==> src/rtl/ctrl_rd_out.sv <==
// ctrl_rd_out : drain controller for the BS/BP output buffers.
//
// For each tile it issues bs_rd_times reads of the BS buffer followed by
// bp_rd_times reads of the BP buffer. The returned words are merged into a
// single valid/ready stream. Reads are issued only while the skid FIFO has a
// free slot for every read still in flight. Backpressure therefore stalls
// issue and never drops or duplicates a beat.
//
// Optional feature macro: CTRL_RD_STALL_CNT_EN
//   defined   -> stall_cycles counts out_valid & ~out_ready cycles (saturating),
//                cleared on reset and on an accepted rd_tile_start
//   undefined -> stall_cycles is tied to 0
//
// Ports
//   clk, rst_n                 clock, synchronous active-low reset
//   bs_rd_times, bp_rd_times   per-tile read counts, latched on accepted start
//   rd_tile_start              start pulse (ignored while rd_busy)
//   rd_busy                    tile in progress
//   bs_out_buf_rd_req/en/addr  BS read strobe, bank select, address
//   bs_rd_data                 BS read data, RD_LAT cycles after the strobe
//   bp_out_buf_rd_req/en/addr  BP read strobe, bank select, address
//   bp_rd_data                 BP read data, RD_LAT cycles after the strobe
//   out_valid/out_ready        stream handshake
//   out_data/out_is_bs/out_last stream payload, source flag, final beat of tile
//   rd_tile_end                one-cycle pulse when the tile is fully drained
//   stall_cycles               backpressure cycle counter
module ctrl_rd_out #(
    parameter int BS_COLS          = 64,
    parameter int BP_COLS          = 32,
    parameter int BS_OUT_BUF_DEPTH = 10,
    parameter int BP_OUT_BUF_DEPTH = 10,
    parameter int DATA_W           = 128,
    parameter int RD_LAT           = 2,
    parameter int FIFO_DEPTH       = 4
) (
    input  logic                        clk,
    input  logic                        rst_n,
    input  logic [15:0]                 bs_rd_times,
    input  logic [15:0]                 bp_rd_times,
    input  logic                        rd_tile_start,
    output logic                        rd_busy,
    output logic                        bs_out_buf_rd_req,
    output logic [2:0]                  bs_out_buf_rd_en,
    output logic [BS_OUT_BUF_DEPTH-1:0] bs_out_buf_rd_addr,
    input  logic [DATA_W-1:0]           bs_rd_data,
    output logic                        bp_out_buf_rd_req,
    output logic [2:0]                  bp_out_buf_rd_en,
    output logic [BP_OUT_BUF_DEPTH-1:0] bp_out_buf_rd_addr,
    input  logic [DATA_W-1:0]           bp_rd_data,
    output logic                        out_valid,
    input  logic                        out_ready,
    output logic [DATA_W-1:0]           out_data,
    output logic                        out_is_bs,
    output logic                        out_last,
    output logic                        rd_tile_end,
    output logic [31:0]                 stall_cycles
);

    localparam int BS_BANKS = BS_COLS / 16;
    localparam int BP_BANKS = BP_COLS / 8;
    localparam int PTR_W    = $clog2(FIFO_DEPTH);
    localparam int CNT_W    = $clog2(FIFO_DEPTH + 1);
    localparam int OCC_W    = CNT_W + 1;

    typedef enum logic [1:0] {
        S_IDLE  = 2'd0,
        S_RD_BS = 2'd1,
        S_RD_BP = 2'd2,
        S_DRAIN = 2'd3
    } state_t;

    state_t state, state_nxt;

    logic [15:0] bs_times, bp_times;
    logic        empty_tile;
    logic [15:0] rd_cnt;
    logic [2:0]  bank;

    logic [CNT_W-1:0] inflight;
    logic [CNT_W-1:0] fifo_count;
    logic [PTR_W-1:0] wr_ptr, rd_ptr;

    logic [OCC_W-1:0] occ;
    logic credit_ok;
    logic start_acc;
    logic issue_bs, issue_bp, issue;
    logic bs_final, bp_final, phase_final, issue_last;
    logic [2:0] bank_last;
    logic arrive, push, pop;
    logic [DATA_W-1:0] push_data;

    logic [RD_LAT-1:0] ret_vld_p, ret_is_bs_p, ret_last_p;

    logic [DATA_W-1:0]     fifo_data [FIFO_DEPTH];
    logic [FIFO_DEPTH-1:0] fifo_is_bs, fifo_last;

    // Issue control: one read per cycle, and only if the FIFO can absorb
    // every read already in flight plus this one.
    assign occ         = OCC_W'(fifo_count) + OCC_W'(inflight);
    assign credit_ok   = (occ < OCC_W'(FIFO_DEPTH));
    assign start_acc   = (state == S_IDLE) && rd_tile_start;
    assign issue_bs    = (state == S_RD_BS) && credit_ok;
    assign issue_bp    = (state == S_RD_BP) && credit_ok;
    assign issue       = issue_bs | issue_bp;
    assign bs_final    = (rd_cnt == bs_times - 16'd1);
    assign bp_final    = (rd_cnt == bp_times - 16'd1);
    assign phase_final = (issue_bs && bs_final) || (issue_bp && bp_final);
    // The tile's last beat is the final BP read, or the final BS read when
    // there is no BP phase at all.
    assign issue_last  = (issue_bs && bs_final && (bp_times == 16'd0)) ||
                         (issue_bp && bp_final);
    assign bank_last   = issue_bs ? 3'(BS_BANKS - 1) : 3'(BP_BANKS - 1);

    assign bs_out_buf_rd_req  = issue_bs;
    assign bs_out_buf_rd_en   = issue_bs ? bank : 3'd0;
    assign bs_out_buf_rd_addr = issue_bs ? rd_cnt[BS_OUT_BUF_DEPTH-1:0] : '0;
    assign bp_out_buf_rd_req  = issue_bp;
    assign bp_out_buf_rd_en   = issue_bp ? bank : 3'd0;
    assign bp_out_buf_rd_addr = issue_bp ? rd_cnt[BP_OUT_BUF_DEPTH-1:0] : '0;

    assign rd_busy = (state != S_IDLE);

    always_ff @(posedge clk) begin
        if (!rst_n) begin
            state <= S_IDLE;
        end else begin
            state <= state_nxt;
        end
    end

    always_comb begin
        state_nxt   = state;
        rd_tile_end = 1'b0;
        case (state)
            S_IDLE: begin
                if (rd_tile_start) begin
                    if (bs_rd_times != 16'd0) begin
                        state_nxt = S_RD_BS;
                    end else if (bp_rd_times != 16'd0) begin
                        state_nxt = S_RD_BP;
                    end else begin
                        state_nxt = S_DRAIN;
                    end
                end
            end
            S_RD_BS: begin
                if (issue_bs && bs_final) begin
                    state_nxt = (bp_times != 16'd0) ? S_RD_BP : S_DRAIN;
                end
            end
            S_RD_BP: begin
                if (issue_bp && bp_final) begin
                    state_nxt = S_DRAIN;
                end
            end
            S_DRAIN: begin
                // An empty tile has no last beat; it ends on its first DRAIN cycle.
                if (empty_tile || (pop && out_last)) begin
                    rd_tile_end = 1'b1;
                    state_nxt   = S_IDLE;
                end
            end
            default: state_nxt = S_IDLE;
        endcase
    end

    // Address and bank counters restart at tile start and again at the
    // BS -> BP switch, so each buffer is read from address 0 / bank 0.
    always_ff @(posedge clk) begin
        if (!rst_n) begin
            bs_times   <= 16'd0;
            bp_times   <= 16'd0;
            empty_tile <= 1'b0;
            rd_cnt     <= 16'd0;
            bank       <= 3'd0;
        end else if (start_acc) begin
            bs_times   <= bs_rd_times;
            bp_times   <= bp_rd_times;
            empty_tile <= (bs_rd_times == 16'd0) && (bp_rd_times == 16'd0);
            rd_cnt     <= 16'd0;
            bank       <= 3'd0;
        end else if (issue) begin
            if (phase_final) begin
                rd_cnt <= 16'd0;
                bank   <= 3'd0;
            end else begin
                rd_cnt <= rd_cnt + 16'd1;
                bank   <= (bank == bank_last) ? 3'd0 : bank + 3'd1;
            end
        end
    end

    // ---- p0 .. p(RD_LAT-1): return pipe, tracks each read until its data arrives
    always_ff @(posedge clk) begin
        if (!rst_n) begin
            ret_vld_p <= '0;
        end else begin
            ret_vld_p[0] <= issue;
            for (int k = 1; k < RD_LAT; k++) begin
                ret_vld_p[k] <= ret_vld_p[k-1];
            end
        end
    end

    always_ff @(posedge clk) begin
        ret_is_bs_p[0] <= issue_bs;
        ret_last_p[0]  <= issue_last;
        for (int k = 1; k < RD_LAT; k++) begin
            ret_is_bs_p[k] <= ret_is_bs_p[k-1];
            ret_last_p[k]  <= ret_last_p[k-1];
        end
    end

    assign arrive    = ret_vld_p[RD_LAT-1];
    assign push      = arrive;
    assign push_data = ret_is_bs_p[RD_LAT-1] ? bs_rd_data : bp_rd_data;
    assign pop       = out_valid & out_ready;

    always_ff @(posedge clk) begin
        if (!rst_n) begin
            inflight <= '0;
        end else begin
            case ({issue, arrive})
                2'b10:   inflight <= inflight + CNT_W'(1);
                2'b01:   inflight <= inflight - CNT_W'(1);
                default: inflight <= inflight;
            endcase
        end
    end

    // ---- skid FIFO: captures returning words, head drives the stream
    always_ff @(posedge clk) begin
        if (!rst_n) begin
            wr_ptr     <= '0;
            rd_ptr     <= '0;
            fifo_count <= '0;
        end else begin
            if (push) begin
                wr_ptr <= wr_ptr + PTR_W'(1);
            end
            if (pop) begin
                rd_ptr <= rd_ptr + PTR_W'(1);
            end
            case ({push, pop})
                2'b10:   fifo_count <= fifo_count + CNT_W'(1);
                2'b01:   fifo_count <= fifo_count - CNT_W'(1);
                default: fifo_count <= fifo_count;
            endcase
        end
    end

    always_ff @(posedge clk) begin
        if (push) begin
            fifo_data[wr_ptr]  <= push_data;
            fifo_is_bs[wr_ptr] <= ret_is_bs_p[RD_LAT-1];
            fifo_last[wr_ptr]  <= ret_last_p[RD_LAT-1];
        end
    end

    // FIFO storage is not reset, so the payload is masked while empty.
    assign out_valid = (fifo_count != '0);
    assign out_data  = out_valid ? fifo_data[rd_ptr] : '0;
    assign out_is_bs = out_valid & fifo_is_bs[rd_ptr];
    assign out_last  = out_valid & fifo_last[rd_ptr];

`ifdef CTRL_RD_STALL_CNT_EN
    always_ff @(posedge clk) begin
        if (!rst_n) begin
            stall_cycles <= 32'd0;
        end else if (start_acc) begin
            stall_cycles <= 32'd0;
        end else if (out_valid && !out_ready && (stall_cycles != 32'hFFFF_FFFF)) begin
            stall_cycles <= stall_cycles + 32'd1;
        end
    end
`else
    assign stall_cycles = 32'd0;
`endif

endmodule
==> config.mk <==
export PLATFORM = ihp-sg13g2
export DESIGN_NAME = ctrl_rd_out
export DESIGN_NICKNAME = d
export VERILOG_FILES = /design/src/rtl/ctrl_rd_out.sv
export SDC_FILE = /design/constraint.sdc
export NUM_CORES = 1
export LEC_CHECK = 0
export ABC_AREA = 1
export BUFFER_PORTS_ARGS = -buffer_cell sg13g2_buf_2
export CORE_UTILIZATION = 62
export DETAILED_ROUTE_END_ITERATION = 16
export PLACE_DENSITY = 0.95
export SLEW_MARGIN = 20
export SYNTH_ARGS = -nofsm -noshare
export SYNTH_HDL_FRONTEND = slang
export SYNTH_SLANG_ARGS = --single-unit
==> constraint.sdc <==
create_clock -name clk -period 3.5 [get_ports clk]
set_input_delay 0.175 -clock clk [delete_from_list [all_inputs] [get_ports clk]]
set_output_delay 0.175 -clock clk [all_outputs]
set_load 0.02 [all_outputs]
==> implementation parameters, run 1 <==
Parameter                              Value

Outcome
  Outcome ... complete, but fails checks
  Violated checks ... max-fanout violations

Setup path
  Worst path slowest cell ... nand4_1
  Most numerous cell on the critical path ... nand3_1
  Worst Path Arrival ... between 2 and 3 ns
  Worst Setup Path Type ... reg -> reg
  Worst setup SP type ... flip-flop
  Critical path fanouts, max ... 8
  Series of cell instances along the critical path ... nor2_1 > nand4_1 > nor3_2 > nand4_1 > nor3_1 > nand3_1 > nor2_1 > nand2_2 > nand3_1 > nand2_1 > nand3_1 > nand2_2 > nor2_2 > inv_2 > buf_1 > nor3_1
  Data required time at the worst endpoint ... 3.68 ns
  Endpoint type of the worst setup path ... flip-flop
  Slowest stage delay, CP ... 0.30 ns

STA
  Setup repair after global routing missed its margin ... no
  Final setup skew ... 0.00988 ns
  Number of max-fanout violations in the final report ... 1
  Worst slew pin tran ... 0.957 ns
  Number of setup violations in the final report ... 0
  Final clock period utilization by the worst path ... 73.6%
  Number of pins with negative max-slew slack in the final report ... 0
  Worst-case hold slack ... 0.0569 ns
  Fmax ... 388 MHz
  Final critical-path required period ... 2.58 ns
  Max-slew headroom ... 61.8%
  Final WS setup ... 0.924 ns
  Hold Vio Cnt, Final ... 0
  Final TNS setup ... 0 ns

Placement
  Post-detail-place hpwl ... 91900 µm
  Buffers added on ports ... between 400 and 500
  Post-placement setup slack ... between 1 and 1.5 ns
  RePlAce Congestion ... 0.596
  Total placed instance area ... about 63000 µm²
  Number of cells after detailed placement ... 4296

Job
  Maximum Capacitance Violations ... 0

Detailed routing
  DRC marker count from the first detailed-route iteration ... 2552
  Total number of vias ... approximately 28000
  Number of vias per cell after detailed routing ... 6.23
  Total wire length after detailed routing ... between 100000 and 150000 µm
  Post-DRT Antenna Nets ... 0
  Detailed-route DRC error count ... 0
  Number of search-and-repair iterations in the first detailed-routing pass ... 5
  Post-detailed-route wirelength per cell ... approximately 30 µm

Finish
  Diodes inserted ... 0
  Fraction of layout instances using a drive strength above 1 ... around an eighth
  Final Net Count ... 4710
  Post-route cell area ... 67600 µm²
  Area Growth Syn to Fin ... 25.1%
  Core Util, Final ... 78.8%
  Non-filler cells in the finished layout ... about 4400
  Fillers ... 2902

Global routing
  First-pass GRT wire length ... a little under 200000 µm
  Remaining global-route overflow ... 0
  Number of antenna violations at the first check in global routing ... 0
  Overall global routing resource usage ... between 10% and 20%
  Vias in the first global route ... 26635
  Largest net degree at the start of global routing ... 17

Synthesis
  Proportion of synthesized chip area in sequential cells ... between 50 and 60%
  Mapped Cells ... 3191
  Post-synthesis instance area ... 54000 µm²
  Share of Yosys cell area claimed by the top area cell type ... 53.7%
  Total of warnings raised by yosys ... 1
  Post-Syn Area per Cell ... 16.9 µm²
  Distinct cell type count after synthesis ... 33
  Cell accounting for the most synthesized area ... dfrbpq_1
  Top area cells in the synthesized netlist ... dfrbpq_1, mux2_1, o21ai_1, a21oi_1, nand2_1
  Number of storage elements in the synthesis netlist ... just under 600
  Top FF cell, synth ... dfrbpq_1

Floorplan
  Die area ... 109000 µm²
  Initial cell density of the core ... 63.0%
  Row count ... 77
  Die Width ... 330 µm
  Top-level I/O count ... 485
  Core area ... 85800 µm²
  Floorplan die height ... 330 µm
  TAP cells ... 0

Clock network
  Clock insertion delay at the later pin of the skew report ... 0.33 ns
  Master cell of the clock root buffer ... buf_16
  Clock buffer count from CTS ... between 90 and 100
  H-tree levels ... 4
  Number of buffers inserted to repair setup after CTS ... 0
  TritonCTS clock tree ... built
  Number of clock sinks seen by CTS ... 592
  Buffer levels on the longest clock path ... 3
  Clock input transition at the sequential cells of the worst setup and hold paths ... 0.02 ns

Power
  Power per cell area ... 371 nW/µm²
  Static leakage power ... 1720 nW
  Overall power ... approximately 25 mW
  Maximum vdd ir drop ... 0.0105 V

Hold path
  Kind of path behind the tightest hold check ... in -> reg
==> flip-flops by register name, indices dropped and copies added (netlist names), named ones only <==
name,flops
fifo_count,3
empty_tile,1
rd_ptr,2
bp_times,16
wr_ptr,2
bank,3
bs_times,16
ret_last_p,2
state,2
rd_cnt,16
ret_vld_p,2
fifo_is_bs,4
inflight,3
fifo_last,4
fifo_data,512
ret_is_bs_p,2
==> synthesized netlist by cell type, types with 11 or more instances <==
cell type / number
nor2b_1: 11
mux2_1: 384
nor2_2: 11
inv_1: 333
buf_1: 265
nand4_1: 11
nor2_1: 84
dfrbpq_1: 592
a21oi_1: 411
nand2_1: 377
o21ai_1: 568
xnor2_1: 28
nand3_1: 31
nor3_1: 20
==> routing by layer <==
layer	global-route usage (%)	wire length (µm)
Metal5	0	80
Metal2	41.1	69200
Metal4	1.79	12300
Metal3	20.7	50800
==> critical path: cells and delay by family, from the launching register on <==
kind	cells	cell delay, ns
flip-flops	1	0.22
buffers and inverters	2	0.24
AND/OR/NAND/NOR	14	1.96
==> final cells by class <==
cell class / count / area [µm²] / area share (%)
Tie cell: 624 / 4530 / 6.70
Sequential cell: 592 / 29000 / 42.9
Timing Repair Buffer: 794 / 6880 / 10.2
Inverter: 337 / 1860 / 2.76
Multi-Input combinational cell: 1978 / 20900 / 30.9
Clock buffer: 97 / 4400 / 6.51
==> report_power, final <==
group          internal (mW)  switching, mW
Combinational           2.61           4.57
Clock                   4.02           2.06
Sequential              11.2          0.555
==> cell families after synthesis <==
family / share of synthesized area, %
AO/OA/AOI/OAI: 16.5
other: 0.0269
XOR/XNOR: 0.833
AND/OR/NAND/NOR: 8.45
buffers and inverters: 7.61
multiplexers: 12.9
flip-flops: 53.7
==> path summary, 6_finish.rpt <==
kind / startpoint / to / slack [ns] / cells after the start
setup / recovery: bp_times[1] / rd_cnt[10] / 0.92 / 16
hold / removal: bs_rd_times[1] / bs_times[1] / 0.06 / 3
setup reg to reg: bp_times[1] / rd_cnt[10] / 0.92 / 16
hold reg to reg: ret_last_p[0] / ret_last_p[1] / 0.20 / 0
==> what timing repair did <==
action,in CTS,in global routing
endpoints found under the hold margin,29,0
resized for setup,0,0
hold buffers,29,0
endpoints found under the setup margin,0,0
==> placed cells by master (no fill, tap or decap) <==
cell,n
buf_8,1
a21o_1,1
nand2_1,377
tiehi,592
mux2_1,384
nor2b_1,11
buf_1,303
tielo,32
nand2_2,8
or2_1,1
o21ai_1,568
nor3_2,5
nor2_2,11
nand4_1,11
a22oi_1,1
nand3_1,31
xnor2_1,28
dfrbpq_1,592
buf_16,97
inv_1,333
and3_1,3
nor3_1,20
and2_1,3
a21oi_1,411
inv_2,2
dlygate4sd3_1,29
nor4_1,8
buf_2,460
nand2b_1,8
inv_8,2
buf_4,1
nor2_1,84
xor2_1,3
nand2b_2,1
Power figures use the tool's default switching activity.
==> run 2: changes to the inputs <==
- CORE_UTILIZATION: 62 -> 52
- PLACE_DENSITY: 0.95 -> 0.9
- clock period: 3.5 -> 2.29 ns (I/O delays scaled with it)
==> run 2 against run 1 <==
  * The run still ends with max-fanout violations unresolved
  * Hold slack better by 0.029 ns
  * Clock skew is 0.0090 ns higher
  * Critical path type unchanged
  * Register-to-register slack worse by 0.84 ns
  * Routed wire length is 6.9% lower
  * Highest routed layer unchanged
  * Utilization is 12 points lower
  * Largest cell class unchanged
==> implementation parameters, run 2 (synthesis gave the netlist of run 1 again) <==
Parameter                              Value

Clock network
  TritonCTS clock tree ... built (unchanged)
  H-tree levels ... 4 (unchanged)
  Clock insertion delay at the later pin of the skew report ... 0.35 ns (was 0.33 ns)
  Clock input transition at the sequential cells of the worst setup and hold paths ... 0.03 ns (was 0.02 ns)
  Number of clock sinks seen by CTS ... 592 (unchanged)
  Clock buffer count from CTS ... 91 (unchanged)
  Buffer levels on the longest clock path ... 3 (unchanged)
  Master cell of the clock root buffer ... buf_16 (unchanged)

Global routing
  Vias in the first global route ... 25702 (was 26635)
  Remaining global-route overflow ... 0 (unchanged)
  Largest net degree at the start of global routing ... 17 (unchanged)
  Number of antenna violations at the first check in global routing ... 0 (unchanged)
  First-pass GRT wire length ... 185000 µm (was 198000 µm)
  Overall global routing resource usage ... 12.2% (was 15.4%)

Setup path
  Logic depth of the worst register-to-register path ... 17 (was 16)
  Worst Path Arrival ... 2.43 ns (was 2.76 ns)
  Data required time at the worst endpoint ... 2.51 ns (was 3.68 ns)
  Endpoint of the worst-slack reg-to-reg timing path ... rd_cnt[15] (was rd_cnt[10])
  Critical path fanouts, max ... 6 (was 8)
  Slowest stage delay, CP ... 0.23 ns (was 0.30 ns)
  Crit Reg-Reg Startpoint ... fifo_count[1] (was bp_times[1])
  Setup slack on the worst flop-to-flop path ... 0.08 ns (was 0.92 ns)
  Most numerous cell on the critical path ... nor2_2 (was nand3_1)
  Worst Setup Path Type ... reg -> reg (unchanged)
  Series of cell instances along the critical path ... nor2_2 > nor2_2 > nor2_2 > nand2_2 > inv_8 > nor2_2 > nor3_2 > nand3_1 > nand2b_2 > nor3_2 > nand4_1 > nor2_2 > nand2_2 > nor2_2 > nand3_1 > xnor2_1 > nor2_2 (was nor2_1 > nand4_1 > nor3_2 > nand4_1 > nor3_1 > nand3_1 > nor2_1 > nand2_2 > nand3_1 > nand2_1 > nand3_1 > nand2_2 > nor2_2 > inv_2 > buf_1 > nor3_1)
  Worst setup SP type ... flip-flop (unchanged)
  Worst setup path startpoint ... fifo_count[1] (was bp_times[1])
  Endpoint type of the worst setup path ... flip-flop (unchanged)
  Worst path slowest cell ... dfrbpq_1 (was nand4_1)
  End point of the critical path ... rd_cnt[15] (was rd_cnt[10])

Finish
  Top library cells by usage in the layout, fill and taps aside ... tiehi, dfrbpq_1, o21ai_1 (was dfrbpq_1, tiehi, o21ai_1)
  Post-route cell area ... 68400 µm² (was 67600 µm²)
  Area taken by multi-input logic gates ... 20900 µm² (about the same)
  Most common cell after layout, fill and taps aside ... tiehi
  Max FFs per register ... 512 (unchanged)
  Diodes inserted ... 0 (unchanged)
  Sequential standard cell area ... 29000 µm² (about the same)
  Fraction of layout instances using a drive strength above 1 ... 14.5% (was 13.3%)
  Final Net Count ... 4785 (was 4710)
  Area Growth Syn to Fin ... 26.7% (was 25.1%)
  Most flops, register ... fifo_data (unchanged)
  Fillers ... 4476 (was 2902)

Power
  Power per cell area ... 558 nW/µm² (was 371 nW/µm²)
  Maximum vdd ir drop ... 0.0174 V (was 0.0105 V)
  Static leakage power ... 2630 nW (was 1720 nW)
  Overall power ... 38.2 mW (was 25.0 mW)

STA
  Final clock period utilization by the worst path ... 96.4% (was 73.6%)
  Final critical-path required period ... 2.21 ns (was 2.58 ns)
  Final setup skew ... 0.0189 ns (was 0.00988 ns)
  Number of pins with negative max-slew slack in the final report ... 0 (unchanged)
  Fmax ... 453 MHz (was 388 MHz)
  Number of max-fanout violations in the final report ... 1 (unchanged)
  Worst slew pin tran ... 0.643 ns (was 0.957 ns)
  Max-slew headroom ... 74.3% (was 61.8%)
  Hold Vio Cnt, Final ... 0 (unchanged)
  Number of setup violations in the final report ... 0 (unchanged)

Floorplan
  TAP cells ... 0 (unchanged)
  Top-level I/O count ... 485 (unchanged)
  Initial cell density of the core ... 52.9% (was 63.0%)
  Die area ... 128000 µm² (was 109000 µm²)
  Core area ... 102000 µm² (was 85800 µm²)
  Row count ... 84 (was 77)
  Floorplan die height ... 357 µm (was 330 µm)
  Die Width ... 357 µm (was 330 µm)

Outcome
  Outcome ... complete, but fails checks (unchanged)
  Violated checks ... max-fanout violations (unchanged)

Job
  Maximum Capacitance Violations ... 0 (unchanged)

Detailed routing
  Number of vias per cell after detailed routing ... 5.70 (was 6.23)
  Total wire length after detailed routing ... 123000 µm (was 132000 µm)
  DRC marker count from the first detailed-route iteration ... 1557 (was 2552)
  Total number of vias ... 25639 (was 27539)
  Number of search-and-repair iterations in the first detailed-routing pass ... 6 (was 5)
  Detailed-route DRC error count ... 0 (unchanged)
  Post-DRT Antenna Nets ... 0 (unchanged)
  Post-detailed-route wirelength per cell ... 27.4 µm (was 29.9 µm)

Placement
  RePlAce Congestion ... 0.608 (was 0.596)
  Buffers added on ports ... 452 (unchanged)
  Total placed instance area ... 63200 µm² (was 62700 µm²)
  Post-detail-place hpwl ... 91700 µm (was 91900 µm)

Hold path
  Source of the worst hold timing path ... bs_rd_times[0] (was bs_rd_times[1])
  Kind of path behind the tightest hold check ... in -> reg (unchanged)
[run 2: timing repair]
item / in CTS / in global routing
setup endpoints to repair: 7 / 22
setup buffers: 3 / 32
hold buffers: 32 / 0
hold endpoints to repair: 36 / 0
resized for setup: 0 / 25
pin swaps: 4 / 23
[run 2: worst min-delay path by stage]
stage	to	slack (ns)	depth (start not counted)
detailed placement	ret_is_bs_p[1]	0.18	0
finish	bs_times[0]	0.09	3
global placement	ret_is_bs_p[1]	0.18	0
global route	bs_times[0]	0.02	3
floorplan	ret_is_bs_p[1]	0.18	0
CTS	fifo_data[1][116]	0.01	4
[run 2: through the flow]
step                hold slack [ns]  worst slack [ns]  util [%]  instances  setup TNS, ns
floorplan                     0.184             0.245         -       3813              0
global placement              0.185             0.120      61.9       4334              0
detailed placement            0.185            0.0115      61.9       4334              0
CTS                          0.0123            0.0184      66.7       4466              0
global route                 0.0233           -0.0925      67.0       4497         -0.542
finish                       0.0864            0.0816      67.0       4497              0
[run 2: critical path, delay by kind of cell (launching register included)]
family | cells | cell delay, ns
flip-flops | 1 | 0.23
AND/OR/NAND/NOR | 15 | 1.67
buffers and inverters | 1 | 0.04
XOR/XNOR | 1 | 0.14
[run 2: final cells by class]
type                            instances  share of cell area [%]
Multi-Input combinational cell       1978                    30.6
Tie cell                              624                    6.62
Sequential cell                       592                    42.4
Clock buffer                           97                    6.43
Inverter                              337                    2.73
Timing Repair Buffer                  869                    11.2
[run 2: routing by layer]
layer / routed length, µm / vias up / global-route usage [%] / part of all wire (%)
Metal1: - / 13113 / - / -
Metal4: 5660 / 10 / 0.288 / 4.6
Metal2: 63300 / 11524 / 30.0 / 51
Metal5: 104 / - / 0.0242 / 0.084
Metal3: 54100 / 992 / 19.4 / 44
[run 2: where the power goes]
| group | switching, mW | internal (mW) | total (mW) |
|---|---|---|---|
| combinational | 6.76 | 4.17 | 10.9 |
| clock | 3.10 | 6.15 | 9.25 |
| sequential | 0.826 | 17.1 | 18.0 |
==> run 3: changes to the inputs <==
- CELL_PAD_IN_SITES_DETAIL_PLACEMENT: not set -> 1
- CELL_PAD_IN_SITES_GLOBAL_PLACEMENT: not set -> 1
- CORE_UTILIZATION: 52 -> 42
- PLACE_DENSITY: 0.9 -> 0.76
==> run 3 against run 2 <==
  * The flow still finishes with violations (max-fanout violations)
  * Final area is 0.33% lower
  * Hold slack better by 0.016 ns
  * Critical path depth is the same
  * Critical endpoint is now state[1]
  * Fmax fell by 0.74%
  * Via count is 5.5% lower
  * Combinational power hardly changed
  * Clock power rose by 0.9%
  * Worst setup slack got worse by 0.017 ns
  * Critical path type unchanged
==> implementation parameters, run 3 (synthesis gave the netlist of run 1 again) <==
Parameter                              Value

Clock network
  H-tree levels ... 4 (unchanged)
  Clock insertion delay at the later pin of the skew report ... 0.34 ns (was 0.35 ns)
  Number of clock sinks seen by CTS ... 592 (unchanged)
  Buffer levels on the longest clock path ... 3 (unchanged)
  Clock buffer count from CTS ... 91 (unchanged)
  TritonCTS clock tree ... built (unchanged)
  Master cell of the clock root buffer ... buf_16 (unchanged)
  Clock input transition at the sequential cells of the worst setup and hold paths ... 0.02 ns (was 0.03 ns)

Setup path
  Critical path fanouts, max ... 4 (was 6)
  Worst path slowest cell ... dfrbpq_1 (unchanged)
  Endpoint type of the worst setup path ... flip-flop (unchanged)
  Worst Setup Path Type ... reg -> reg (unchanged)
  Slowest stage delay, CP ... 0.22 ns (was 0.23 ns)
  Data required time at the worst endpoint ... 2.50 ns (was 2.51 ns)
  Worst setup SP type ... flip-flop (unchanged)
  Cell family with the largest share of critical-path delay ... simple AND/OR/NAND/NOR gates (unchanged)
  Most numerous cell on the critical path ... a21oi_1 (was nor2_2)
  Worst Path Arrival ... 2.44 ns (was 2.43 ns)
  Series of cell instances along the critical path ... nor2_2 > nand4_1 > nor3_2 > nand4_1 > buf_2 > nor3_2 > nand3_1 > nor2b_1 > a21oi_1 > nor2_1 > nand3_1 > buf_4 > buf_1 > a21oi_1 > inv_1 > nor2b_1 > a21oi_1 (was nor2_2 > nor2_2 > nor2_2 > nand2_2 > inv_8 > nor2_2 > nor3_2 > nand3_1 > nand2b_2 > nor3_2 > nand4_1 > nor2_2 > nand2_2 > nor2_2 > nand3_1 > xnor2_1 > nor2_2)
  Crit path buffers/inverters ... 4 (was 1)

Detailed routing
  DRC marker count from the first detailed-route iteration ... 1081 (was 1557)
  Number of vias per cell after detailed routing ... 5.40 (was 5.70)
  Post-detailed-route wirelength per cell ... 27.9 µm (was 27.4 µm)
  Total wire length after detailed routing ... 125000 µm (was 123000 µm)
  Number of search-and-repair iterations in the first detailed-routing pass ... 5 (was 6)
  Total number of vias ... 24232 (was 25639)
  Detailed-route DRC error count ... 0 (unchanged)
  Post-DRT Antenna Nets ... 0 (unchanged)

Floorplan
  Core area ... 127000 µm² (was 102000 µm²)
  Die area ... 155000 µm² (was 128000 µm²)
  Die Width ... 394 µm (was 357 µm)
  Initial cell density of the core ... 42.5% (was 52.9%)
  Floorplan die height ... 394 µm (was 357 µm)
  TAP cells ... 0 (unchanged)
  Row count ... 94 (was 84)
  Top-level I/O count ... 485 (unchanged)

STA
  Worst slew pin tran ... 0.549 ns (was 0.643 ns)
  Number of max-fanout violations in the final report ... 1 (unchanged)
  Setup repair after global routing missed its margin ... yes
  Final critical-path required period ... 2.22 ns (was 2.21 ns)
  Hold Vio Cnt, Final ... 0 (unchanged)
  Final WS setup ... 0.0651 ns (was 0.0816 ns)
  Fmax ... 449 MHz (was 453 MHz)
  Number of setup violations in the final report ... 0 (unchanged)
  Final TNS setup ... 0 ns (unchanged)
  Final setup skew ... 0.0112 ns (was 0.0189 ns)
  Max-slew headroom ... 78.1% (was 74.3%)
  Final clock period utilization by the worst path ... 97.2% (was 96.4%)
  Number of pins with negative max-slew slack in the final report ... 0 (unchanged)

Hold path
  Kind of path behind the tightest hold check ... in -> reg (unchanged)

Job
  Maximum Capacitance Violations ... 0 (unchanged)

Finish
  Fillers ... 8552 (was 4476)
  Fraction of layout instances using a drive strength above 1 ... 14.0% (was 14.5%)
  Most common cell after layout, fill and taps aside ... tiehi (unchanged)
  Final Net Count ... 4775 (was 4785)
  Max FFs per register ... 512 (unchanged)
  Core Util, Final ... 53.6% (was 67.0%)
  Non-filler cells in the finished layout ... 4487 (was 4497)
  Area Growth Syn to Fin ... 26.3% (was 26.7%)
  Diodes inserted ... 0 (unchanged)
  Most flops, register ... fifo_data (unchanged)
  Top library cells by usage in the layout, fill and taps aside ... tiehi, dfrbpq_1, o21ai_1 (unchanged)

Power
  Power per cell area ... 558 nW/µm² (about the same)
  Maximum vdd ir drop ... 0.0106 V (was 0.0174 V)
  Static leakage power ... 3670 nW (was 2630 nW)

Placement
  RePlAce Congestion ... 0.554 (was 0.608)
  Number of cells after detailed placement ... 4327 (was 4334)
  Buffers added on ports ... 452 (unchanged)
  Post-placement setup slack ... -0.00571 ns (was 0.0115 ns)
  Post-detail-place hpwl ... 97700 µm (was 91700 µm)

Global routing
  Remaining global-route overflow ... 0 (unchanged)
  Overall global routing resource usage ... 10.3% (was 12.2%)
  Largest net degree at the start of global routing ... 17 (unchanged)
  Number of antenna violations at the first check in global routing ... 0 (unchanged)
  First-pass GRT wire length ... 189000 µm (was 185000 µm)
  Vias in the first global route ... 26365 (was 25702)

Outcome
  Violated checks ... max-fanout violations (unchanged)
  Outcome ... complete, but fails checks (unchanged)
[run 3: cell types whose count changed in the layout (fill, tap and decap cells not counted), sizes merged]
cell,previous run,this run
buf,934,923
dlygate4sd3,32,33
[run 3: area by class of cell]
| cell class | count | area (µm²) | area share [%] |
|---|---|---|---|
| Clock buffer | 97 | 4400 | 6.45 |
| Inverter | 337 | 1860 | 2.73 |
| Multi-Input combinational cell | 1978 | 20900 | 30.7 |
| Sequential cell | 592 | 29000 | 42.5 |
| Tie cell | 624 | 4530 | 6.64 |
| Timing Repair Buffer | 859 | 7480 | 11.0 |
[run 3: final timing paths]
path | startpoint | to | slack [ns] | depth (start not counted)
max | bs_times[0] | state[1] | 0.07 | 17
min | bp_rd_data[78] | fifo_data[1][78] | 0.10 | 4
max reg2reg | bs_times[0] | state[1] | 0.07 | 17
min reg2reg | ret_is_bs_p[0] | ret_is_bs_p[1] | 0.20 | 0
[run 3: where the power goes]
group	internal [mW]	switching (mW)	total [mW]
Combinational	4.12	6.72	10.8
Clock	6.15	3.17	9.33
Sequential	17.1	0.744	17.9
Total	27.4	10.6	38.0
[run 3: worst register-to-register path, stage by stage (launching register included)]
cell      delay, ns
dfrbpq_1       0.22
nor2_2         0.09
nand4_1        0.18
nor3_2         0.19
nand4_1        0.15
buf_2          0.12
nor3_2         0.16
nand3_1        0.18
nor2b_1        0.11
a21oi_1        0.06
nor2_1         0.09
nand3_1        0.10
buf_4          0.10
buf_1          0.09
a21oi_1        0.10
inv_1          0.06
nor2b_1        0.07
a21oi_1        0.06
[run 3: stage by stage]
stage / instance area (µm²) / hold WS (ns) / total power, mW
3_5_place_dp: 63000 / 0.196 / 28.7
4_1_cts: 67900 / 0.0171 / 38.2
5_1_grt: 68200 / 0.0365 / 39.9
6_report: 68200 / 0.103 / 38.0
2_1_floorplan: 58500 / 0.184 / 24.6
3_3_place_gp: 63000 / 0.200 / 28.5
[run 3: metal layers]
metal | vias up | global-route usage (%) | wire [µm] | part of all wire (%)
Metal4 | 0 | 0.0244 | 1310 | 1.0
Metal2 | 10924 | 25.7 | 70100 | 56
Metal1 | 13081 | - | - | -
Metal5 | - | 0 | 0 | 0
Metal3 | 227 | 16.2 | 53700 | 43
[run 3: repair_timing]
action                                  CTS  global route
hold buffers                             33             0
setup buffers                             1            29
resized for setup                         0            12
pin swaps                                 1            20
endpoints found under the setup margin    2            25
endpoints found under the hold margin    39             0
gates cloned                              0             0
